$ cat config.mk
export PLATFORM = asap7
export DESIGN_NAME = mem_arbiter
export DESIGN_NICKNAME = d
export VERILOG_FILES = /design/src/rtl/mem_arb_pkg.sv /design/src/rtl/mem_arb_rr.sv /design/src/rtl/mem_arbiter.sv
export SDC_FILE = /design/constraint.sdc
export NUM_CORES = 1
export LEC_CHECK = 0
export ABC_AREA = 1
export BUFFER_PORTS_ARGS = -buffer_cell BUFx4_ASAP7_75t_R
export CAP_MARGIN = 20
export CORE_MARGIN = 0.75
export CORE_UTILIZATION = 50
export CORNER = WC
export CTS_CLUSTER_DIAMETER = 5
export DETAILED_ROUTE_END_ITERATION = 8
export HOLD_SLACK_MARGIN = 10.0
export PLACE_DENSITY = 0.8
export REMOVE_ABC_BUFFERS = 1
export SETUP_SLACK_MARGIN = 15.0
export SLEW_MARGIN = 10
export SYNTH_ARGS = -nofsm -noshare
export SYNTH_HDL_FRONTEND = slang
export SYNTH_SLANG_ARGS = --single-unit
$ cat constraint.sdc
# times in ps, capacitances in fF
create_clock -name clk -period 540 [get_ports clk]
set_clock_uncertainty 15 [all_clocks]
set_input_delay 81 -clock clk [delete_from_list [all_inputs] [get_ports clk]]
set_output_delay 81 -clock clk [all_outputs]
set_load 1 [all_outputs]
$ cat src/rtl/mem_arb_pkg.sv
// Shared types and encodings for the two-port memory arbiter.
package mem_arb_pkg;

    typedef enum logic [1:0] {
        IDLE   = 2'd0,
        ACCESS = 2'd1,
        DONE   = 2'd2,
        ERR    = 2'd3
    } state_t;

    localparam logic RW_READ  = 1'b1;
    localparam logic RW_WRITE = 1'b0;
    localparam logic OWNER_P0 = 1'b0;
    localparam logic OWNER_P1 = 1'b1;

endpackage

$ cat src/rtl/mem_arb_rr.sv
// Combinational 2-way round-robin picker: on a tie the port that did not go last wins.
module mem_arb_rr
    import mem_arb_pkg::*;
(
    input  logic req0,
    input  logic req1,
    input  logic last_owner,
    output logic valid,
    output logic id
);

    always_comb begin
        valid = req0 | req1;
        id    = OWNER_P0;
        if (req0 && req1) begin
            id = (last_owner == OWNER_P0) ? OWNER_P1 : OWNER_P0;
        end else if (req1) begin
            id = OWNER_P1;
        end
    end

endmodule

$ cat src/rtl/mem_arbiter.sv
// Serialises two requesters onto one memory with an mfc handshake, round-robin
// arbitration on contention and a per-access mfc timeout.
module mem_arbiter
    import mem_arb_pkg::*;
#(
    parameter int unsigned ADDR_W  = 16,
    parameter int unsigned DATA_W  = 16,
    parameter int unsigned TIMEOUT = 255
) (
    input  logic              clk,
    input  logic              reset,
    input  logic              r0_req,
    input  logic              r0_rw,
    input  logic [ADDR_W-1:0] r0_addr,
    input  logic [DATA_W-1:0] r0_wdata,
    input  logic              r1_req,
    input  logic              r1_rw,
    input  logic [ADDR_W-1:0] r1_addr,
    input  logic [DATA_W-1:0] r1_wdata,
    output logic              r0_done,
    output logic              r0_err,
    output logic              r1_done,
    output logic              r1_err,
    output logic [DATA_W-1:0] rdata,
    output logic              mem_enable,
    output logic              mem_rw,
    output logic [ADDR_W-1:0] mem_addr,
    output logic [DATA_W-1:0] mem_data_in,
    input  logic [DATA_W-1:0] mem_data_out,
    input  logic              mem_mfc,
    output logic              busy,
    output logic              owner
);

    localparam int unsigned CNT_W = $clog2(TIMEOUT);

    state_t             state, state_d;
    logic               last_owner;
    logic               gnt_valid, gnt_id;
    logic               cmd_rw;
    logic [ADDR_W-1:0]  cmd_addr;
    logic [DATA_W-1:0]  cmd_wdata;
    logic [CNT_W-1:0]   cnt;
    logic               timeout_hit;

    mem_arb_rr u_rr (
        .req0       (r0_req),
        .req1       (r1_req),
        .last_owner (last_owner),
        .valid      (gnt_valid),
        .id         (gnt_id)
    );

    assign timeout_hit = (cnt == CNT_W'(TIMEOUT - 1));

    // Next-state logic; mfc takes priority over a simultaneous timeout.
    always_comb begin
        state_d = state;
        case (state)
            IDLE:    if (gnt_valid) state_d = ACCESS;
            ACCESS: begin
                if (mem_mfc)          state_d = DONE;
                else if (timeout_hit) state_d = ERR;
            end
            DONE:    state_d = IDLE;
            ERR:     state_d = IDLE;
            default: state_d = IDLE;
        endcase
    end

    always_ff @(posedge clk or negedge reset) begin
        if (!reset) state <= IDLE;
        else        state <= state_d;
    end

    // Command capture at grant, timeout count, read-data capture and fairness history.
    always_ff @(posedge clk or negedge reset) begin
        if (!reset) begin
            cmd_rw     <= RW_WRITE;
            cmd_addr   <= '0;
            cmd_wdata  <= '0;
            cnt        <= '0;
            owner      <= OWNER_P0;
            last_owner <= OWNER_P1;
            rdata      <= '0;
        end else begin
            case (state)
                IDLE: begin
                    if (gnt_valid) begin
                        owner     <= gnt_id;
                        cmd_rw    <= (gnt_id == OWNER_P1) ? r1_rw    : r0_rw;
                        cmd_addr  <= (gnt_id == OWNER_P1) ? r1_addr  : r0_addr;
                        cmd_wdata <= (gnt_id == OWNER_P1) ? r1_wdata : r0_wdata;
                        cnt       <= '0;
                    end
                end
                ACCESS: begin
                    cnt <= cnt + CNT_W'(1);
                    if (mem_mfc && (cmd_rw == RW_READ)) rdata <= mem_data_out;
                end
                DONE, ERR: last_owner <= owner;
                default: ;
            endcase
        end
    end

    // Outputs decode purely from registered state and command.
    assign busy        = (state != IDLE);
    assign mem_enable  = (state == ACCESS);
    assign mem_rw      = mem_enable ? cmd_rw    : RW_WRITE;
    assign mem_addr    = mem_enable ? cmd_addr  : '0;
    assign mem_data_in = mem_enable ? cmd_wdata : '0;
    assign r0_done     = (state == DONE) && (owner == OWNER_P0);
    assign r1_done     = (state == DONE) && (owner == OWNER_P1);
    assign r0_err      = (state == ERR)  && (owner == OWNER_P0);
    assign r1_err      = (state == ERR)  && (owner == OWNER_P1);

endmodule
==> flow_results.org, run 1 <==
** Placed design
- The number of placed instances, taps included, is 632.
- After detailed placement, the total cell area comes to 70.03 sq um.
- Post-placement setup slack :: 85.36 ps
- Input and output buffers added on the ports amount to 142.
- Half-perimeter wire length after detailed placement :: 821.6 um
- Routability-driven placement finished with a final weighted congestion of 0.5622.

** Synthesis
- For this run, the number of Yosys warnings is 1.
- In this run the cell area of the synthesized design comes to 51.92 sq um.
- Counting every instance in the synthesized netlist gives 367.
- Synthesized flop and latch total :: 61
- A synthesized cell averages 0.1415 sq um.
- Sequential cells were found to cover 44.54% of the synthesized design area.
- After synthesis, the netlist uses 25 different library cells.

** Die
- The initialized floorplan defines 37 standard-cell rows.
- Die height :: roughly 12 um
- Die area :: roughly 140 sq um
- Initial core utilization :: ~51%
- Measured along the x axis, the die boundary spans between 10 and 15 um.
- Core ar. :: 101.4 sq um
- I/O pin cnt :: between 100 and 150

** GRT
- The first global-routing pass estimated just under 2 mm of wire.
- Routing layer with the top usage in global route :: M3
- For this run, the total global-route usage over all layers was measured as 10.77%.
- Congestion Overflow GR :: 0
- Global routing M2 resource utilization :: 21.50%
- Global routing used 3.529% of the available M4 tracks.
- Vias in the first global route :: roughly 4400
- Global routing used 23.06% of the available M3 tracks.
- Pin count of the biggest net entering global routing :: 62

** Clocking
- Number of buffers between clock root and the deepest sink :: 2
- Number of buffers created by CTS :: 9
- Clock latency on the worst-skew pair, taken at its later pin, is 94 ps.
- CTS sink cnt :: between 60 and 70
- Root Driver :: BUFx2
- Clock edge transition at the registers on the reported setup and hold paths :: 51 ps
- Count of H-tree levels built during CTS :: 3
- TritonCTS built the clock tree.

** Timing
- Final min period :: around 500 ps
- Setup repair after global routing could not meet its margin everywhere.
- In the post-route analysis, the smallest setup slack over all paths is roughly 35 ps.
- Final number of hold-violating endpoints :: 0
- Final clock period utilization by the worst path :: between 90% and 100%
- At the pin with the least slew margin, the transition time is 227.2 ps.
- Headroom to the max-slew limit came out at around 29%.
- Final setup vio count :: 0
- The final count of pins violating max slew was 0.
- Static timing analysis puts the maximum clock frequency at 1.980 GHz.

** Setup path
- The worst register-to-register path ends at cmd_addr[1].
- STA classifies the critical path endpoint as an output port.
- STA classifies the critical path startpoint as a register.
- Depth of the most critical reg-to-reg path :: 7
- Required time of the worst setup path :: 444 ps
- In this run the critical register-to-register path is launched from state[0].
- Worst setup path class :: reg2out
- Critical path peak fanout :: 20
- Worst EP arrival :: around 400 ps
- Setup slack on the worst reg-to-reg path comes out at roughly 54 ps.

** Routing
- In the routed design, unresolved DRC markers number 0.
- Post-Route WL :: 1.145 mm
- Number of nets still failing antenna checks after routing :: 0
- After detailed routing, the average wire length per cell comes to around 1.6 um.
- M3 wire len :: just under 600 um
- Across all layers, the routed design uses between 4000 and 5000 vias.
- The first TritonRoute pass finished after 4 iterations.
- M4 Wirelength :: 106 um
- After the first detailed-routing iteration, the DRC count stood at 79.
- In the routed layout, each cell is associated on average with a via count of ~6.
- The detailed router put a total of approximately 370 um of wire on M2.

** Layout
- The repair_antennas step left the layout with diodes totalling 0.
- Net total in the final layout :: 742
- Core occupancy in the finished layout :: roughly three quarters
- In the layout the commonest cells are BUFx4 (142), BUFx2 (99), OAI21x1 (85).
- Most frequent standard cell in the layout excluding fill and tap cells :: BUFx4
- Of the cells placed in the final design, the portion with a size suffix greater than 1 is between 40 and 50%.
- Summing all flip-flop and latch instances after layout gives 23.12 sq um.
- Non-filler instance count after layout :: 734
- Signed area change from the synthesized netlist to the final layout :: 50.30%
- Counting the fill cells in the layout gives roughly 530.
- Design Area, Final :: 78.03 sq um
- Summing all multi-input logic gate instances after layout gives 25.15 sq um.

** Hold path
- The path class of the tightest hold or removal check is in2async.

** Run
- Max-cap viol count :: 0

** Power and ir drop
- Switching pwr :: 0.0002408 W
- Power per standard cell area :: 8252 nW/um^2
- Switching share of power :: between 30% and 40%
- Of the total power, combinational logic draws between 50% and 60%.
- Reg power frac :: 32.4%
- Maximum vdd drop :: between 3 and 4 mV
- Summed over all cells, the static leakage comes to 859.1 nW.
- Of the total power, the clock network draws 11.2%.
- Internal power comes to a little over 0.0004 W.

** Outcome
- Result of the run :: completed
[cells by family (layout without fill, tap and decap cells)]
| logic type | count (synthesis) | count (layout) | synth area share, % |
|---|---|---|---|
| simple gates | 153 | 153 | 26.28 |
| xor+xnor | 1 | 1 | 0.3089 |
| flops | 61 | 61 | 44.54 |
| other cells | 1 | 61 | 0.08425 |
| buf+inv | 53 | 286 | 7.049 |
| compound gates | 98 | 98 | 21.74 |
[layer usage]
metal | vias to the layer above | part of all wire (%)
M1 | 1673 | -
M2 | 2232 | 32
M3 | 269 | 51
M4 | 98 | 9.3
M5 | 2 | 7.3
M6 | 2 | 0
M7 | - | 0
[area by class of cell]
cell class / instances / share of cell area (%)
tie: 61 / 3.419
inverter: 31 / 1.812
timing repair buffer: 239 / 28.14
clock inverter: 4 / 0.4484
multi-input combinational: 252 / 32.23
clock buffer: 12 / 1.551
sequential: 61 / 29.63
tap: 74 / 2.765
[per-stage QoR]
stage / setup TNS, ps / power, W / hold WS, ps
floorplan: -928.2 / 0.0004181 / 23.16
global placement: 0 / 0.0005235 / 66.70
detailed placement: 0 / 0.0005282 / 67.27
CTS: 0 / 0.0006445 / 11.95
global route: 0 / 0.0006708 / 20.43
finish: 0 / 0.0006439 / 30.69
[synth_stat cells (all sizes together)]
library cell  count  share of area [%]
OAI21            85                 19
NOR2             80                 14
DFFASRHQN        61                 45
OR2              32                5.4
INV              31                2.7
NAND2            28                4.8
BUF              22                4.4
AND2              5               0.84
AND3              5               0.84
AO21              5               0.84
AOI21             3               0.67
OA21              3               0.59
AO22              1               0.25
NAND3             1               0.31
NOR3              1               0.31
OAI22             1               0.28
OR3               1               0.17
TIEHI             1              0.084
XOR2              1               0.31
[worst max path at each step]
stage	startpoint	endpoint	slack (ps)	depth (start not counted)
after global placement	state[0]	mem_addr[1]	92	5
final	state[1]	mem_addr[15]	35	6
after CTS	state[1]	mem_addr[12]	23	6
after detailed placement	state[0]	mem_data_in[2]	85	5
after global routing	state[1]	mem_addr[0]	11	6
after floorplan	state[1]	rdata[0]	-58	5
[worst max-delay path, cell delays in order, from the launching register on]
cell         delay, ps
DFFASRHQNx1        108
INVx2               26
NOR2x2              28
INVx3               31
BUFx10              50
NOR2x1              21
BUFx4               42
[sequential cells by signal, summed over array words and instances, names as in the netlist]
register,cells
cmd_addr,16
cmd_rw,1
cmd_wdata,16
cnt,8
last_owner,1
owner,1
rdata,16
state,2
[power by group through the flow]
stage          logic, W  registers (W)  clock network (W)
2_1_floorplan  0.000211       0.000207                  0
3_3_place_gp   0.000312       0.000212                  0
3_5_place_dp   0.000316       0.000213                  0
4_1_cts        0.000363       0.000209          0.0000730
5_1_grt        0.000382       0.000212          0.0000770
6_report       0.000363       0.000209          0.0000720
[repair_timing]
| item | 4_1_cts | 5_1_grt |
|---|---|---|
| resized for setup | 5 | 0 |
| endpoints found under the setup margin | 29 | 29 |
| setup buffers | 1 | 1 |
| pin swaps | 0 | 0 |
| hold buffers | 83 | 1 |
| endpoints found under the hold margin | 50 | 2 |
Power figures use the tool's default switching activity.
==> inputs of run 2 (changes only) <==
CORE_ASPECT_RATIO = 0.6   (was default)
CTS_BUF_LIST = BUFx8_ASAP7_75t_R   (was default)
clock period = 535 ps   (was 540 ps; I/O delays follow)
==> run 2 against run 1 <==
Sequential share of layout area is 2.5 points higher. Register-to-register slack improved by 49 ps. Final cell count is 14% lower. Utilization is 6.9 points lower. Design area shrank 7.8%. Power down 2.9%. Combinational power fell by 12%. Worst hold slack improved by 2.7 ps. Count of clock-buffer cells in the layout fell by 1. Non-clock buffer count fell by 84. Via count fell by 8.0%.
==> flow_results.org, run 2 (synthesis results as in run 1) <==
** Clocking
- CTS sink cnt :: 61 (unchanged)
- Clock tree from TritonCTS :: done (unchanged)
- The total CTS buffers was 9 (unchanged).
- The maximum root-to-sink buffer count came to 2 (unchanged).
- Count of H-tree levels built during CTS :: 3 (unchanged)
- Insertion delay of the later-clocked pin in the worst-skew pair :: 75 ps (was 94 ps)
- The CTS root buffer is BUFx8 (was BUFx2).
- The total of hold buffers inserted after clock tree synthesis was 0 (was 83).
- Clock edge transition at the registers on the reported setup and hold paths :: 21 ps (was 51 ps)

** Setup path
- Slowest cell delay on critical path :: 99 ps (was 108 ps)
- The startpoint-to-endpoint class of the critical path is reg2out (unchanged).
- Worst EP arrival :: 396 ps (was 409 ps)
- The required time reported for the critical path endpoint was 440 ps (was 444 ps).
- The element type at the critical path end is an output port (unchanged).
- R2R Path Start :: state[0] (unchanged)
- The type of element launching the critical path is a register (unchanged).
- The setup slack on the worst flop-to-flop path came to 102 ps (was 54 ps).
- The buffers plus inverters on the worst setup path is 4 (unchanged).
- Reg-to-reg critical path endpoint :: cmd_addr[0] (was cmd_addr[1])
- Critical Path, Cell by Cell: INVx2 -> NOR2x2 -> INVx2 -> BUFx5 -> NOR2x1 -> BUFx4 (was INVx2 -> NOR2x2 -> INVx3 -> BUFx10 -> NOR2x1 -> BUFx4).
- Kind of cell with the highest combined delay on the critical path :: buffers and inverters (unchanged)
- The largest fanout of any net on the critical path is 19 (was 20).
- CP max stage cell :: DFFASRHQNx1 (unchanged)
- Most Frequent Cell on Critical Path :: INVx2
- The worst reg2reg path depth was 6 (was 7).

** Placed design
- Final estimated routing congestion in global placement :: 0.5784 (was 0.5622)
- The count of buffers from port buffering is 142 (unchanged).
- Half-perimeter wire length after detailed placement :: 861.6 um (was 821.6 um)
- Post-placement cell count :: 617 (was 632)
- The pre-CTS setup slack came to 77.94 ps (was 85.36 ps).

** Routing
- The count of antenna-violating nets left after detailed routing came to 0 (unchanged).
- DRC viols :: 0 (unchanged)
- Violation count after the first detailed-route iteration :: 90 (was 79)
- Vias after detailed routing :: 3932 (was 4276)
- The average via count per standard cell came to 6.222 (was 5.826).
- TritonRoute pass-1 iters :: 5 (was 4)
- The wire length after detailed routing came to 1.105 mm (was 1.145 mm).
- Detailed-route wire length per cell :: 1.748 um (was 1.560 um)

** Power and ir drop
- Maximum vdd drop :: 2.463 mV (was 3.888 mV)
- Leak Pwr :: 789.1 nW (was 859.1 nW)
- The internal power summed over all cells is 0.0003954 W (was 0.0004022 W).
- The switching portion of total power came to 36.64% (was 37.40%).
- Switching pwr :: 0.0002291 W (was 0.0002408 W)
- Power per standard cell area :: 8694 nW/um^2 (was 8252 nW/um^2)
- The share of total power in sequential cells is 34.1% (was 32.4%).
- The total power came to 0.0006253 W (was 0.0006439 W).
- The combinational fraction of design power was 51.2% (was 56.4%).
- Part of the total power dissipated in the clock network :: 14.8% (was 11.2%)

** Die
- The number of placed I/O pins was 143 (unchanged).
- The initial core utilization came to 50.53% (was 51.19%).
- The height of the die was 9.393 um (was 11.69 um).
- The standard-cell row count is 29 (was 37).
- The floorplan core area was 102.7 sq um (was 101.4 sq um).
- The die outline area came to 137.7 sq um (was 136.7 sq um).
- Floorplan die width :: 14.66 um (was 11.69 um)

** Layout
- Most frequent standard cell in the layout excluding fill and tap cells :: BUFx4 (unchanged)
- Leading cell types in the layout, fill and taps excluded :: BUFx4 (142), OAI21x1 (85), NOR2x1 (78) (was BUFx4 (142), BUFx2 (99), OAI21x1 (85))
- Net total in the final layout :: 658 (was 742)
- The final cell count without fillers is 632 (was 734).
- Largest registers: cmd_addr x16, cmd_wdata x16, rdata x16 (unchanged).
- Signed area change from the synthesized netlist to the final layout :: 38.53% (was 50.30%)
- The number of antenna cells inserted was 0 (unchanged).
- Fraction of layout cells with a size suffix above 1 :: 37.46% (was 45.76%)

** Timing
- Setup Total Neg Slack :: 0 ps (unchanged)
- Maximum achievable frequency :: 2.035 GHz
- The worst setup slack after layout came to 43.56 ps (was 34.94 ps).
- Fin. max-slew vios :: 0 (unchanged)
- The number of hold-slack violations in the final timing report came to 0 (unchanged).
- Final setup vio count :: 0 (unchanged)
- RSZ-0062 raised after global routing: no (was yes).
- Tightest Pin Transition :: 227.0 ps (was 227.2 ps)
- The hold slack is 33.43 ps (was 30.69 ps).
- After layout, the worst path uses approximately nine tenths of the clock period.
- Subtracting the final worst setup slack from the clock period gives 491.4 ps.
- The worst relative slew slack was 29.06% (was 29.00%).

** Hold path
- The startpoint identified for the worst hold timing path is r1_addr[10].
- The classification of the worst-slack hold path is in2reg (was in2async).
- Endpoint of the worst hold-timing path :: cmd_addr[10]
- Number of stages on the worst hold path :: 3

** Run
- The max-cap check violation count was 0 (unchanged).

** GRT
- Total Routing Usage GR :: 10.59% (was 10.77%)
- Pin count of the biggest net entering global routing :: 62 (unchanged)
- The first-pass GRT wire length was 1.835 mm (was 1.928 mm).
- The total congestion overflow came to 0 (unchanged).
- Vias in the first global route :: 3851 (was 4382)

** Outcome
- Result of the run :: completed (unchanged)
-- run 2: stage by stage --
| step | cell area (sq um) | util [%] |
|---|---|---|
| floorplan | 52.27 | - |
| detailed placement | 69.63 | 67.77 |
| global placement | 69.63 | 67.77 |
| CTS | 71.86 | 69.94 |
| global route | 71.92 | 70.00 |
| finish | 71.92 | 70.00 |
-- run 2: cell type report --
| type | count | area [sq um] |
|---|---|---|
| fill | 539 | 30.82 |
| multi-input combinational | 252 | 25.15 |
| sequential | 61 | 23.12 |
| timing repair buffer | 155 | 15.80 |
| tie | 61 | 2.668 |
| clock buffer | 11 | 1.925 |
| tap | 58 | 1.691 |
| inverter | 31 | 1.400 |
| clock inverter | 3 | 0.1604 |
-- run 2: worst max-delay path by stage --
| stage | startpoint | endpoint | cells past startpoint |
|---|---|---|---|
| 2_1_floorplan | state[1] | rdata[0] | 5 |
| 3_3_place_gp | state[0] | mem_addr[10] | 5 |
| 3_5_place_dp | state[0] | mem_data_in[11] | 5 |
| 4_1_cts | state[1] | mem_data_in[11] | 6 |
| 5_1_grt | state[1] | mem_data_in[2] | 6 |
| 6_report | state[1] | mem_data_in[11] | 6 |
-- run 2: power by group through the flow --
| stage | sequential (W) | clock, W | combinational [W] |
|---|---|---|---|
| 3_5_place_dp | 0.000215 | 0 | 0.000318 |
| 3_3_place_gp | 0.000215 | 0 | 0.000313 |
| 4_1_cts | 0.000213 | 0.0000936 | 0.000321 |
| 6_report | 0.000213 | 0.0000924 | 0.000320 |
| 2_1_floorplan | 0.000209 | 0 | 0.000213 |
| 5_1_grt | 0.000217 | 0.0000976 | 0.000339 |
-- run 2: worst reg2reg max path: stages (launching register included) --
cell and delay (ps):
DFFASRHQNx1 106, BUFx2 53, NAND2x2 26, NOR2x2 59, BUFx6f 71, OR2x2 58, OAI21x1 12
-- run 2: what timing repair did --
item | CTS | global route
setup buffers | 1 | 0
endpoints found under the setup margin | 32 | 32
resized for setup | 2 | 4
-- run 2: layer usage --
layer | part of all wire, % | routed length (um) | global-route usage, % | vias up
M6 | 0 | 0 | 0 | 0
M7 | 0 | 0 | 0 | -
M5 | 4.2 | 46 | 3.053 | 0
M4 | 15 | 170 | 7.524 | 81
M1 | - | - | - | 1503
M2 | 39 | 432 | 25.01 | 2062
M3 | 41 | 456 | 17.20 | 286
